==> src/rtl/game_tick_scheduler.sv <==
// -----------------------------------------------------------------------------
// game_tick_scheduler
//
// Purpose:
//    Turns video frame starts into game timing strobes. Every rising edge of
//    frame_start produces a one-cycle input-sample tick (game_tick[0]) in any
//    state. While a game is running, every period-th frame also produces a
//    one-cycle physics/scroll tick (game_tick[1]). After each LEVEL_TICKS
//    physics ticks the period shrinks by one frame, down to PERIOD_MIN, so
//    the game speeds up. Each new game restores the starting speed.
//
// Parameters:
//    PERIOD_INIT  frames per physics tick at game start (1..15)
//    PERIOD_MIN   fastest period (1..PERIOD_INIT, PERIOD_INIT-PERIOD_MIN <= 7)
//    LEVEL_TICKS  physics ticks per speed step (2..256)
//
// Ports:
//    clk               system clock
//    reset             asynchronous, active-high reset
//    frame_start       frame level from video timing; only its rising edge counts
//    game_start_pulse  one-cycle start request (IDLE/OVER -> RUN)
//    game_over_pulse   one-cycle game-over request (RUN -> OVER)
//    game_tick[0]      input-sample strobe, one cycle after each frame edge
//    game_tick[1]      physics/scroll strobe, one cycle after the input strobe
//                      of a frame that completes the current period
//    running           registered, high while the game is in RUN
//    speed_level       number of speed steps taken in the current game
// -----------------------------------------------------------------------------
module game_tick_scheduler #(
   parameter int PERIOD_INIT = 6,
   parameter int PERIOD_MIN  = 2,
   parameter int LEVEL_TICKS = 64
) (
   input  logic       clk,
   input  logic       reset,
   input  logic       frame_start,
   input  logic       game_start_pulse,
   input  logic       game_over_pulse,
   output logic [1:0] game_tick,
   output logic       running,
   output logic [2:0] speed_level
);

   typedef enum logic [1:0] {
      S_IDLE = 2'd0,
      S_RUN  = 2'd1,
      S_OVER = 2'd2
   } state_t;

   localparam logic [3:0] PERIOD_INIT_V = 4'(PERIOD_INIT);
   localparam logic [3:0] PERIOD_MIN_V  = 4'(PERIOD_MIN);
   localparam logic [7:0] LEVEL_LAST    = 8'(LEVEL_TICKS - 1);

   // ---------------------------------------------------------------------------
   // State and datapath registers
   // ---------------------------------------------------------------------------
   state_t      state_q,     state_d;
   logic        fs_q,        fs_d;
   logic        armed_q,     armed_d;
   logic        tick0_q,     tick0_d;
   logic        tick1_q,     tick1_d;
   logic        running_q,   running_d;
   logic [2:0]  speed_q,     speed_d;
   logic [3:0]  frame_cnt_q, frame_cnt_d;
   logic [3:0]  period_q,    period_d;
   logic [7:0]  level_cnt_q, level_cnt_d;

   // Decoded FSM controls
   logic        run_entry;
   logic        in_run;
   logic        stay_run;

   // Datapath helpers
   logic        frame_edge;
   logic        frame_last;
   logic        level_last;

   // ---------------------------------------------------------------------------
   // FSM: state register
   // ---------------------------------------------------------------------------
   always_ff @(posedge clk or posedge reset) begin
      if (reset) begin
         state_q <= S_IDLE;
      end else begin
         state_q <= state_d;
      end
   end

   // ---------------------------------------------------------------------------
   // FSM: next-state logic. In RUN only the game-over pulse is looked at, so a
   // simultaneous start pulse loses.
   // ---------------------------------------------------------------------------
   always_comb begin
      state_d = state_q;
      case (state_q)
         S_IDLE:  if (game_start_pulse) state_d = S_RUN;
         S_RUN:   if (game_over_pulse)  state_d = S_OVER;
         S_OVER:  if (game_start_pulse) state_d = S_RUN;
         default: state_d = S_IDLE;
      endcase
   end

   // ---------------------------------------------------------------------------
   // FSM: output decode
   // ---------------------------------------------------------------------------
   always_comb begin
      in_run    = (state_q == S_RUN);
      run_entry = (state_q != S_RUN) && (state_d == S_RUN);
      // A physics tick is only emitted if the game is still running in the
      // cycle the strobe would be visible.
      stay_run  = in_run && (state_d == S_RUN);
      running_d = (state_d == S_RUN);
   end

   // ---------------------------------------------------------------------------
   // Frame edge detection and tick generation
   // ---------------------------------------------------------------------------
   always_comb begin
      fs_d       = frame_start;
      // After reset, frame_start must be seen low once before an edge is
      // accepted, so a level that was already high does not fake a frame.
      armed_d    = armed_q | ~frame_start;
      frame_edge = frame_start & ~fs_q & armed_q;
      tick0_d    = frame_edge;

      frame_last = (frame_cnt_q == (period_q - 4'd1));
      tick1_d    = tick0_q & stay_run & frame_last;
   end

   // ---------------------------------------------------------------------------
   // Frame counter, level counter and period/speed update
   // ---------------------------------------------------------------------------
   always_comb begin
      frame_cnt_d = frame_cnt_q;
      level_cnt_d = level_cnt_q;
      period_d    = period_q;
      speed_d     = speed_q;
      level_last  = (level_cnt_q == LEVEL_LAST);

      if (run_entry) begin
         frame_cnt_d = 4'd0;
         level_cnt_d = 8'd0;
         period_d    = PERIOD_INIT_V;
         speed_d     = 3'd0;
      end else begin
         if (in_run && tick0_q) begin
            frame_cnt_d = frame_last ? 4'd0 : (frame_cnt_q + 4'd1);
         end
         // The shortened period is picked up by the next frame comparison;
         // input and physics ticks never share a cycle, so no ordering issue.
         if (tick1_q) begin
            if (level_last) begin
               level_cnt_d = 8'd0;
               if (period_q > PERIOD_MIN_V) begin
                  period_d = period_q - 4'd1;
                  speed_d  = speed_q + 3'd1;
               end
            end else begin
               level_cnt_d = level_cnt_q + 8'd1;
            end
         end
      end
   end

   // ---------------------------------------------------------------------------
   // Datapath/control register bank
   // ---------------------------------------------------------------------------
   always_ff @(posedge clk or posedge reset) begin
      if (reset) begin
         fs_q        <= 1'b0;
         armed_q     <= 1'b0;
         tick0_q     <= 1'b0;
         tick1_q     <= 1'b0;
         running_q   <= 1'b0;
         speed_q     <= 3'd0;
         frame_cnt_q <= 4'd0;
         period_q    <= PERIOD_INIT_V;
         level_cnt_q <= 8'd0;
      end else begin
         fs_q        <= fs_d;
         armed_q     <= armed_d;
         tick0_q     <= tick0_d;
         tick1_q     <= tick1_d;
         running_q   <= running_d;
         speed_q     <= speed_d;
         frame_cnt_q <= frame_cnt_d;
         period_q    <= period_d;
         level_cnt_q <= level_cnt_d;
      end
   end

   assign game_tick   = {tick1_q, tick0_q};
   assign running     = running_q;
   assign speed_level = speed_q;

endmodule

==> config.mk <==
export PLATFORM = asap7
export DESIGN_NAME = game_tick_scheduler
export DESIGN_NICKNAME = d
export VERILOG_FILES = /design/src/rtl/game_tick_scheduler.sv
export SDC_FILE = /design/constraint.sdc
export NUM_CORES = 1
export LEC_CHECK = 0
export BUFFER_PORTS_ARGS = -buffer_cell BUFx2_ASAP7_75t_R
export CAP_MARGIN = 15
export CORE_MARGIN = 0.75
export CORE_UTILIZATION = 40
export CORNER = TC
export CTS_CLUSTER_SIZE = 8
export DETAILED_ROUTE_END_ITERATION = 7
export GPL_TIMING_DRIVEN = 0
export PLACE_DENSITY_LB_ADDON = 0.15
export REMOVE_ABC_BUFFERS = 1
export SLEW_MARGIN = 20
export SYNTH_ARGS = -nofsm -noshare
export SYNTH_HDL_FRONTEND = slang
export SYNTH_SLANG_ARGS = --single-unit
==> constraint.sdc <==
# times in ps, capacitances in fF
create_clock -name clk -period 550 [get_ports clk]
set_input_delay 55 -clock clk [delete_from_list [all_inputs] [get_ports clk]]
set_output_delay 55 -clock clk [all_outputs]
set_load 10 [all_outputs]
==> results.json, run 1 <==
{
  "run_status": "completed",
  "grt_pass1_wl_um": 499,
  "level_count_of_the_clock_h_tree": 1,
  "report.final.hold_viol_count": 0,
  "grt_setup_unrepaired": "false",
  "leakagePower_nw": 15.3,
  "cts.reportedPaths.clkPinSlew_ps": 42,
  "synthToLayoutAreaGrowth_pct": 14.6,
  "via_count_of_the_first_global_routing_pass": 1158,
  "dieHeight_um": 8.51,
  "reg2reg_setup_slack_ps": 232,
  "setup_tns_ps": 0,
  "final_layout_size_suffix_gt1_share_pct": 21.3,
  "holdPathStages": 2,
  "gate_count_after_technology_mapping": 134,
  "postSynthAreaPerCell_um2": 0.147,
  "netlist_top_cells_area": "DFFASRHQNx1, NAND2x1, AND3x1",
  "whs_ps": 14.9,
  "ys_seq_elements": 25,
  "final_period_minus_worst_setup_slack_ps": 318,
  "number_of_maximum_capacitance_violations": 0,
  "regToRegEndpoint": "speed_level[2]$_DFFE_PP0P_",
  "drtIter0Drc": 21,
  "final-max-slew-violation-count": 0,
  "total_power_mw": 0.0784,
  "worst-path-max-fanout": 8,
  "dieWidth_um": 8.51,
  "most-common-layout-cells": "DFFASRHQNx1, TIEHIx1, INVx1",
  "clock_sinks": 25,
  "detail_route.vias_per_cell": 5.57,
  "max_slew_margin_pct": 31.5,
  "synth_sequential_area_ratio_pct": 48.3,
  "min_to": "level_cnt_q[6]$_DFFE_PP0P_",
  "count_of_vias_placed_by_the_detailed_router": 1191,
  "hold_path_startpoint": "game_start_pulse",
  "initial_utilization_pct": 41.8,
  "boundaryPins": 11,
  "cp_data_required_time_ps": 590,
  "worstSkewPairLatency_ps": 50,
  "final_nets": 170,
  "postCtsSetupRepairBufs": 0,
  "synth.lib_cells_used.distinct": 29,
  "wl_m4_um": 11,
  "finalNonFillerCells": 214,
  "finalWeightedCongestion": 0.520,
  "reg2regPathDepth": 5,
  "cts-buffers-inserted": 3,
  "hpwl_um": 208,
  "syn-cell-area_um2": 19.6,
  "cts.hold.buffers_added": 0,
  "grt_remaining_overflow": 0,
  "grt_start_max_net_pins": 26,
  "maximum_clock_rate_mhz": 3140,
  "antenna-diode-count": 0,
  "timing.final.crit_share_pct": 57.9,
  "wirelength_um": 298,
  "synth.yosys.warnings": 1,
  "crit_path_start_kind": "register",
  "power_density_nw_per_um2": 3490,
  "placementRows": 25,
  "fp.coreArea_um2": 47.0,
  "cts_root_buf": "BUFx2",
  "setup_viol": 0,
  "die-area_um2": 72.4,
  "grt_util_all_layers_pct": 5.65,
  "cp.arrival_ps": 358,
  "cts_tree": "done",
  "ir_drop_uv": 881,
  "wire_length_on_m2_um": 128,
  "wl_per_cell_um": 1.39,
  "synth.largest_area_cell": "DFFASRHQNx1",
  "place.port_buffers": 10,
  "end_kind": "register",
  "final.setup_skew_ps": 5.38,
  "place_inst": 209,
  "transition_time_at_the_pin_with_the_least_slew_margin_ps": 219,
  "detailedRoute.firstPassIterationCount": 4,
  "postRouteAntennaNets": 0,
  "wl_m3_um": 148,
  "critical_path_class": "register to register",
  "synth_top_area_share_pct": 48.3,
  "post_cts_resized": 0,
  "drc": 0,
  "cts.path.max_buffers": 2,
  "rr_startpoint": "tick1_q$_DFF_PP0_",
  "hold_path.class": "input pin to register"
}
[cell usage after synthesis]
cell type,count
TIEHIx1,1
AOI21x1,3
AO21x1,2
OR4x1,1
XNOR2x1,1
AO221x1,2
AND3x1,11
XOR2x2,2
AOI22x1,1
BUFx2,7
AND2x2,4
OA211x2,1
OAI21x1,7
OR2x2,5
DFFASRHQNx1,25
AND5x1,1
BUFx3,1
NAND2x1,12
AND4x1,1
XNOR2x2,6
INVx1,19
NOR2x1,1
AO32x1,1
AND3x2,1
AO22x1,3
OR3x1,10
OR5x1,3
BUFx6f,1
AND2x4,1
[through the flow]
stage / worst slack [ps] / area, um2 / util, %
final: 232 / 22.5 / 47.8
after global routing: 220 / 22.5 / 47.8
after CTS: 231 / 22.4 / 47.7
after detailed placement: 235 / 22.1 / 47.1
after global placement: 237 / 22.1 / 47.1
after floorplan: 247 / 19.9 / -
[final cells by class]
class,count,area (um2)
clock buffers,4,0.292
fillers,254,24.5
inverters,19,0.831
multi-input cells,80,8.54
flip-flops and latches,25,9.48
well taps,50,1.46
tie cells,25,1.09
repair buffers,11,0.802
[critical path: stages (launching register included)]
cell	delay (ps)
DFFASRHQNx1	84
OR5x1	65
OR5x1	76
OR3x1	45
XNOR2x1	16
AND2x4	20
[worst max-delay path by stage]
stage	start	to	slack (ps)	cells past startpoint
floorplan	tick1_q$_DFF_PP0_	speed_level[2]$_DFFE_PP0P_	247	5
global placement	tick1_q$_DFF_PP0_	speed_level[2]$_DFFE_PP0P_	237	5
detailed placement	tick1_q$_DFF_PP0_	speed_level[2]$_DFFE_PP0P_	235	5
CTS	tick1_q$_DFF_PP0_	speed_level[2]$_DFFE_PP0P_	231	5
global route	tick1_q$_DFF_PP0_	speed_level[2]$_DFFE_PP0P_	220	5
finish	tick1_q$_DFF_PP0_	speed_level[2]$_DFFE_PP0P_	232	5
[state kept, by name (all words and copies together), names as in the netlist]
name and count:
running 1, level_cnt_q 8, period_q 4, frame_cnt_q 4, tick0_q 1, tick1_q 1
speed_level 3, state_q 1, armed_q 1, fs_q 1
[logic make-up (layout without fill, tap and decap cells)]
| group | Yosys count | in the layout | share of synthesized area (%) |
|---|---|---|---|
| other | 1 | 25 | 0.223 |
| and+or+nand+nor | 51 | 51 | 23.8 |
| DFF | 25 | 25 | 48.3 |
| buffers and inverters | 28 | 34 | 8.02 |
| xor gates and xnor gates | 9 | 9 | 7.42 |
| AOI/OAI and AO/OA | 20 | 20 | 12.2 |
[report_power, final]
part           internal, mW  switching (mW)  leakage, nW
sequential           0.0360         0.00349         3.83
clock               0.00745          0.0156        0.273
combinational       0.00523          0.0106         11.2
[layer usage]
| layer | global-route usage (%) | part of all wire [%] | vias up |
|---|---|---|---|
| M5 | 2.51 | 3.4 | 0 |
| M3 | 11.3 | 50 | 33 |
| M2 | 12.6 | 43 | 675 |
| M7 | 0 | 0 | - |
| M6 | 0 | 0 | 0 |
| M4 | 1.19 | 3.7 | 9 |
| M1 | - | - | 474 |
No activity file was read; power rests on OpenSTA's default activity.
==> run 2, diff against run 1 <==
Settings changed: ABC_AREA set to 1.
Clock period 550 ps to 285 ps, I/O delays scaled along.
==> results.json, run 2 <==
{
  "place.port_buffers": 10,
  "setup_tns_ps": 0,
  "end_kind": "register",
  "dieWidth_um": 9.30,
  "grt_remaining_overflow": 0,
  "netlist_top_cells_area": "DFFASRHQNx1, OAI21x1, NAND2x1",
  "worstSkewPairLatency_ps": 53,
  "timing.critical_path.max_delay_family": "flip-flops",
  "leakagePower_nw": 18.5,
  "count_of_vias_placed_by_the_detailed_router": 1478,
  "grt_util_all_layers_pct": 6.02,
  "worstPathBufferInverterCount": 1,
  "holdPathStages": 4,
  "crit_path_cell_trace": "BUFx6f -> NAND2x2 -> NOR2x2 -> NAND2x1 -> AOI21x1 -> NOR2x2 -> OAI21x1 -> OAI21x1",
  "combinational_power_share_pct": 60.3,
  "finalWeightedCongestion": 0.518,
  "placementRows": 28,
  "via_count_of_the_first_global_routing_pass": 1579,
  "detailedRoute.firstPassIterationCount": 2,
  "detailed_place.area_um2": 26.8,
  "library_cell_with_the_highest_instance_count_after_synthesis": "DFFASRHQNx1",
  "report.final.hold_viol_count": 0,
  "most-common-layout-cells": "DFFASRHQNx1, TIEHIx1, INVx1",
  "power_density_nw_per_um2": 15700,
  "n_fill_cell": 316,
  "total_power_mw": 0.444,
  "cts_root_buf": "BUFx2",
  "grt_setup_unrepaired": "false",
  "timing.final.crit_share_pct": 94.4,
  "die-area_um2": 86.4,
  "dieHeight_um": 9.30,
  "boundaryPins": 11,
  "grt_pass1_wl_um": 679,
  "maximum_clock_rate_mhz": 3720,
  "detail_route.vias_per_cell": 5.39,
  "final_period_minus_worst_setup_slack_ps": 269,
  "synth.largest_area_cell": "DFFASRHQNx1",
  "drc": 0,
  "hold_path.class": "input pin to register",
  "ys_seq_elements": 25,
  "regMostFlops": "level_cnt_q",
  "cp.depth": 8,
  "run_status": "completed",
  "setup_viol": 0,
  "fp.coreArea_um2": 58.8,
  "ir_drop_uv": 3480,
  "postRouteAntennaNets": 0,
  "cts-buffers-inserted": 3,
  "cp.arrival_ps": 303,
  "wl_per_cell_um": 1.37,
  "whs_ps": 12.3,
  "synth_top_area_share_pct": 39.0,
  "hpwl_um": 278,
  "cts_tree": "done",
  "wirelength_um": 376,
  "max_slew_margin_pct": 29.8,
  "cp_data_required_time_ps": 319,
  "cts.path.max_buffers": 2,
  "crit_path_max_incr_delay_ps": 87,
  "reg2regPathDepth": 8,
  "finalNonFillerCells": 274,
  "synth_sequential_area_ratio_pct": 39.0,
  "level_count_of_the_clock_h_tree": 1,
  "syn-cell-area_um2": 24.3,
  "critical_path_class": "register to register",
  "number_of_maximum_capacitance_violations": 0,
  "synthToLayoutAreaGrowth_pct": 16.4,
  "grt_start_max_net_pins": 26,
  "cts.reportedPaths.clkPinSlew_ps": 49,
  "final.setup_skew_ps": 6.13,
  "transition_time_at_the_pin_with_the_least_slew_margin_ps": 225,
  "seqPwrFrac_pct": 28.9,
  "final_layout_size_suffix_gt1_share_pct": 27.1,
  "gate_count_after_technology_mapping": 175,
  "post_synth_most_frequent_cells": "DFFASRHQNx1, INVx1, NAND2x1",
  "finish.instance_area_um2": 28.3,
  "synth.lib_cells_used.distinct": 26,
  "largest_registers": "level_cnt_q x8, frame_cnt_q x4, period_q x4",
  "postSynthAreaPerCell_um2": 0.139,
  "synth-main-ff-cell": "DFFASRHQNx1",
  "synth.yosys.warnings": 1,
  "power.share.switching_pct": 50.1,
  "crit_path_start_kind": "register",
  "place_inst": 257,
  "initial_utilization_pct": 41.4,
  "clock_sinks": 25,
  "p_int_mw": 0.222,
  "placement.setup.worst_slack_ps": -20.2,
  "switching_power_mw": 0.222,
  "antenna-diode-count": 0,
  "worst-path-max-fanout": 5,
  "timing.final.ws_setup_ps": 15.9,
  "postSynth.asyncResetShare_pct": 100,
  "layout.core_utilization_pct": 48.2,
  "largest_register_ff_count": 8,
  "master_of_the_slowest_instance_on_the_critical_path": "DFFASRHQNx1",
  "drtIter0Drc": 19,
  "final-max-slew-violation-count": 0,
  "power_frac_clock_pct": 10.8,
  "final_nets": 224
}
run 2: logic make-up (layout without fill, tap and decap cells):
logic type | after synthesis | after routing | synth area share [%]
flops | 25 | 25 | 39.0
xor+xnor | 8 | 8 | 5.28
other cells | 1 | 25 | 0.180
simple gates | 73 | 73 | 30.8
compound gates | 33 | 33 | 15.2
buf+inv | 35 | 54 | 9.59
run 2: worst reg2reg max path: cells and delay by family (launching register included):
family,cells,stage delay (ps)
DFF,1,87
and+or+nand+nor,4,77
AOI/OAI and AO/OA,3,55
buffers and inverters,1,30
run 2: path summary, 6_finish.rpt:
path,from,endpoint,slack (ps)
min in group asynchronous,reset,tick0_q$_DFF_PP0_,22
max,period_q[1]$_DFFE_PP1P_,frame_cnt_q[3]$_DFFE_PP0P_,16
min,game_start_pulse,state_q[1]$_DFF_PP0_,12
min reg2reg,armed_q$_DFF_PP0_,armed_q$_DFF_PP0_,54
max reg2reg,period_q[1]$_DFFE_PP1P_,frame_cnt_q[3]$_DFFE_PP0P_,16
max in group asynchronous,reset,period_q[1]$_DFFE_PP1P_,172
run 2: timing repair:
action,in CTS,in global routing
gates resized for setup,0,1
setup buffers,7,1
setup endpoints to repair,9,8
endpoints found under the hold margin,5,1
hold buffers,4,1
run 2: final cells by class:
type                    count  area, um2  share of cell area, %
clock buffers               3      0.219                  0.772
well taps                  56       1.63                   5.77
tie cells                  25       1.09                   3.86
inverters                  27       1.36                   4.79
repair buffers             23       1.97                   6.95
multi-input cells         114       12.5                   44.1
clock inverters             1     0.0875                  0.309
flip-flops and latches     25       9.48                   33.5
run 2: power groups by stage:
| stage | sequential [mW] | clock, mW | combinational (mW) |
|---|---|---|---|
| after floorplan | 0.135 | 0 | 0.207 |
| after global placement | 0.138 | 0 | 0.226 |
| after detailed placement | 0.139 | 0 | 0.229 |
| after CTS | 0.130 | 0.0486 | 0.262 |
| after global routing | 0.130 | 0.0521 | 0.282 |
| final | 0.128 | 0.0481 | 0.267 |
run 2: routing by layer:
| layer | vias to the layer above | wire, um | GRT usage (%) |
|---|---|---|---|
| M1 | 603 | - | - |
| M2 | 825 | 153 | 12.8 |
| M3 | 45 | 204 | 13.5 |
| M4 | 5 | 15 | 1.27 |
| M5 | 0 | 4 | 1.28 |
| M6 | 0 | 0 | 0 |
| M7 | - | 0 | 0 |
==> run 3, diff against run 2 <==
Settings changed: CORE_ASPECT_RATIO set to 1.5.
==> results.json, run 3 (synthesis gave the netlist of run 2 again) <==
{
  "cp.arrival_ps": 303,
  "transition_time_at_the_pin_with_the_least_slew_margin_ps": 220,
  "maximum_clock_rate_mhz": 3700,
  "final_nets": 222,
  "place.port_buffers": 10,
  "worstSkewPairLatency_ps": 52,
  "switching_power_mw": 0.220,
  "cts_root_buf": "BUFx2",
  "setup_tns_ps": 0,
  "finalWeightedCongestion": 0.504,
  "cts_tree": "done",
  "synthToLayoutAreaGrowth_pct": 17.4,
  "worstPathBufferInverterCount": 1,
  "placementRows": 35,
  "fp.coreArea_um2": 59.7,
  "count_of_vias_placed_by_the_detailed_router": 1467,
  "dieHeight_um": 11.0,
  "cts.reportedPaths.clkPinSlew_ps": 47,
  "wire_length_on_m2_um": 135,
  "number_of_maximum_capacitance_violations": 0,
  "seqPwrFrac_pct": 29.4,
  "power_frac_clock_pct": 10.8,
  "cts-buffers-inserted": 3,
  "cts.path.max_buffers": 2,
  "initial_utilization_pct": 40.7,
  "grt_remaining_overflow": 0,
  "postRouteAntennaNets": 0,
  "level_count_of_the_clock_h_tree": 1,
  "detail_route.vias_per_cell": 5.13,
  "wl_m3_um": 219,
  "run_status": "completed",
  "drtIter0Drc": 10,
  "report.final.hold_viol_count": 0,
  "timing.final.crit_share_pct": 94.7,
  "max_slew_margin_pct": 31.2,
  "highest_routed_layer": "M5",
  "final.setup_skew_ps": 5.25,
  "die-area_um2": 86.9,
  "largest_register_ff_count": 8,
  "cp_data_required_time_ps": 318,
  "grt_setup_unrepaired": "false",
  "master_of_the_slowest_instance_on_the_critical_path": "DFFASRHQNx1",
  "via_count_of_the_first_global_routing_pass": 1503,
  "detailedRoute.firstPassIterationCount": 2,
  "worst-path-max-fanout": 5,
  "finalNonFillerCells": 286,
  "ir_drop_uv": 2930,
  "hpwl_um": 286,
  "crit_path_max_incr_delay_ps": 86,
  "p_int_mw": 0.218,
  "antenna-diode-count": 0,
  "combinational_power_share_pct": 59.9,
  "end_kind": "register",
  "final_period_minus_worst_setup_slack_ps": 270,
  "n_fill_cell": 336,
  "timing.critical_path.max_delay_family": "flip-flops",
  "grt_util_all_layers_pct": 5.92,
  "wirelength_um": 371,
  "largest_registers": "level_cnt_q x8, frame_cnt_q x4, period_q x4",
  "critical_path_class": "register to register",
  "final-max-slew-violation-count": 0,
  "hold_path.class": "input pin to register",
  "most-common-layout-cells": "DFFASRHQNx1, TIEHIx1, INVx1",
  "crit_path_cell_trace": "BUFx6f -> NAND2x2 -> NOR2x2 -> NAND2x1 -> AOI21x1 -> NOR2x2 -> OAI21x1 -> OAI21x1",
  "grt_start_max_net_pins": 26,
  "clock_sinks": 25,
  "wl_m4_um": 7,
  "drc": 0,
  "setup_viol": 0,
  "place_inst": 271,
  "dieWidth_um": 7.87,
  "final_layout_size_suffix_gt1_share_pct": 26.4,
  "leakagePower_nw": 18.3,
  "grt_pass1_wl_um": 660,
  "power.share.switching_pct": 50.2,
  "wl_per_cell_um": 1.30,
  "power_density_nw_per_um2": 15300,
  "regMostFlops": "level_cnt_q",
  "crit_path_start_kind": "register",
  "boundaryPins": 11
}
-- run 3: metal layers --
layer / vias to the layer above / track usage, %
M4: 12 / 0.946
M2: 831 / 12.5
M7: - / 0
M5: 0 / 1.38
M1: 599 / -
M6: 0 / 0
M3: 25 / 13.6
-- run 3: worst paths after layout --
path                                         endpoint  cells past startpoint                    start  slack (ps)
min in group asynchronous        state_q[1]$_DFF_PP0_                      2                    reset          25
max in group asynchronous     period_q[1]$_DFFE_PP1P_                      2                    reset         174
hold / removal                      tick0_q$_DFF_PP0_                      3              frame_start           2
setup / recovery           frame_cnt_q[1]$_DFFE_PP0P_                      8  period_q[0]$_DFFE_PP0P_          15
setup reg to reg           frame_cnt_q[1]$_DFFE_PP0P_                      8  period_q[0]$_DFFE_PP0P_          15
hold reg to reg                     armed_q$_DFF_PP0_                      1        armed_q$_DFF_PP0_          54
-- run 3: power by group through the flow --
stage | clock (mW) | combinational (mW) | sequential (mW)
2_1_floorplan | 0 | 0.207 | 0.135
3_3_place_gp | 0 | 0.227 | 0.138
3_5_place_dp | 0 | 0.230 | 0.139
4_1_cts | 0.0479 | 0.264 | 0.128
5_1_grt | 0.0509 | 0.275 | 0.131
6_report | 0.0471 | 0.262 | 0.129
-- run 3: metrics by stage --
stage	setup WS, ps	utilization [%]	power, mW	area [um2]	hold WS, ps
finish	15.0	47.8	0.438	28.6	1.79
global route	2.67	47.8	0.456	28.6	0.392
CTS	15.8	47.8	0.440	28.6	1.17
detailed placement	-18.9	45.5	0.368	27.2	37.0
global placement	-19.1	45.5	0.365	27.2	36.9
floorplan	-1.35	-	0.343	24.4	18.1
-- run 3: timing repair --
item,in CTS,in global routing
setup buffers,7,0
endpoints found under the hold margin,5,0
endpoints found under the setup margin,10,0
gates resized for setup,1,0
hold buffers,4,0
-- run 3: area by class of cell --
cell class,instances,area [um2],area share (%)
clock buffers,3,0.219,0.766
clock inverters,1,0.0875,0.306
inverters,27,1.36,4.75
multi-input cells,114,12.5,43.7
flip-flops and latches,25,9.48,33.2
well taps,70,2.04,7.15
tie cells,25,1.09,3.83
repair buffers,21,1.81,6.33
-- run 3: worst reg2reg max path, delay by kind of cell, from the launching register on --
| family | cells | stage delay (ps) |
|---|---|---|
| flip-flops | 1 | 86 |
| AO/OA/AOI/OAI | 3 | 57 |
| AND/OR/NAND/NOR | 4 | 79 |
| buffers and inverters | 1 | 31 |
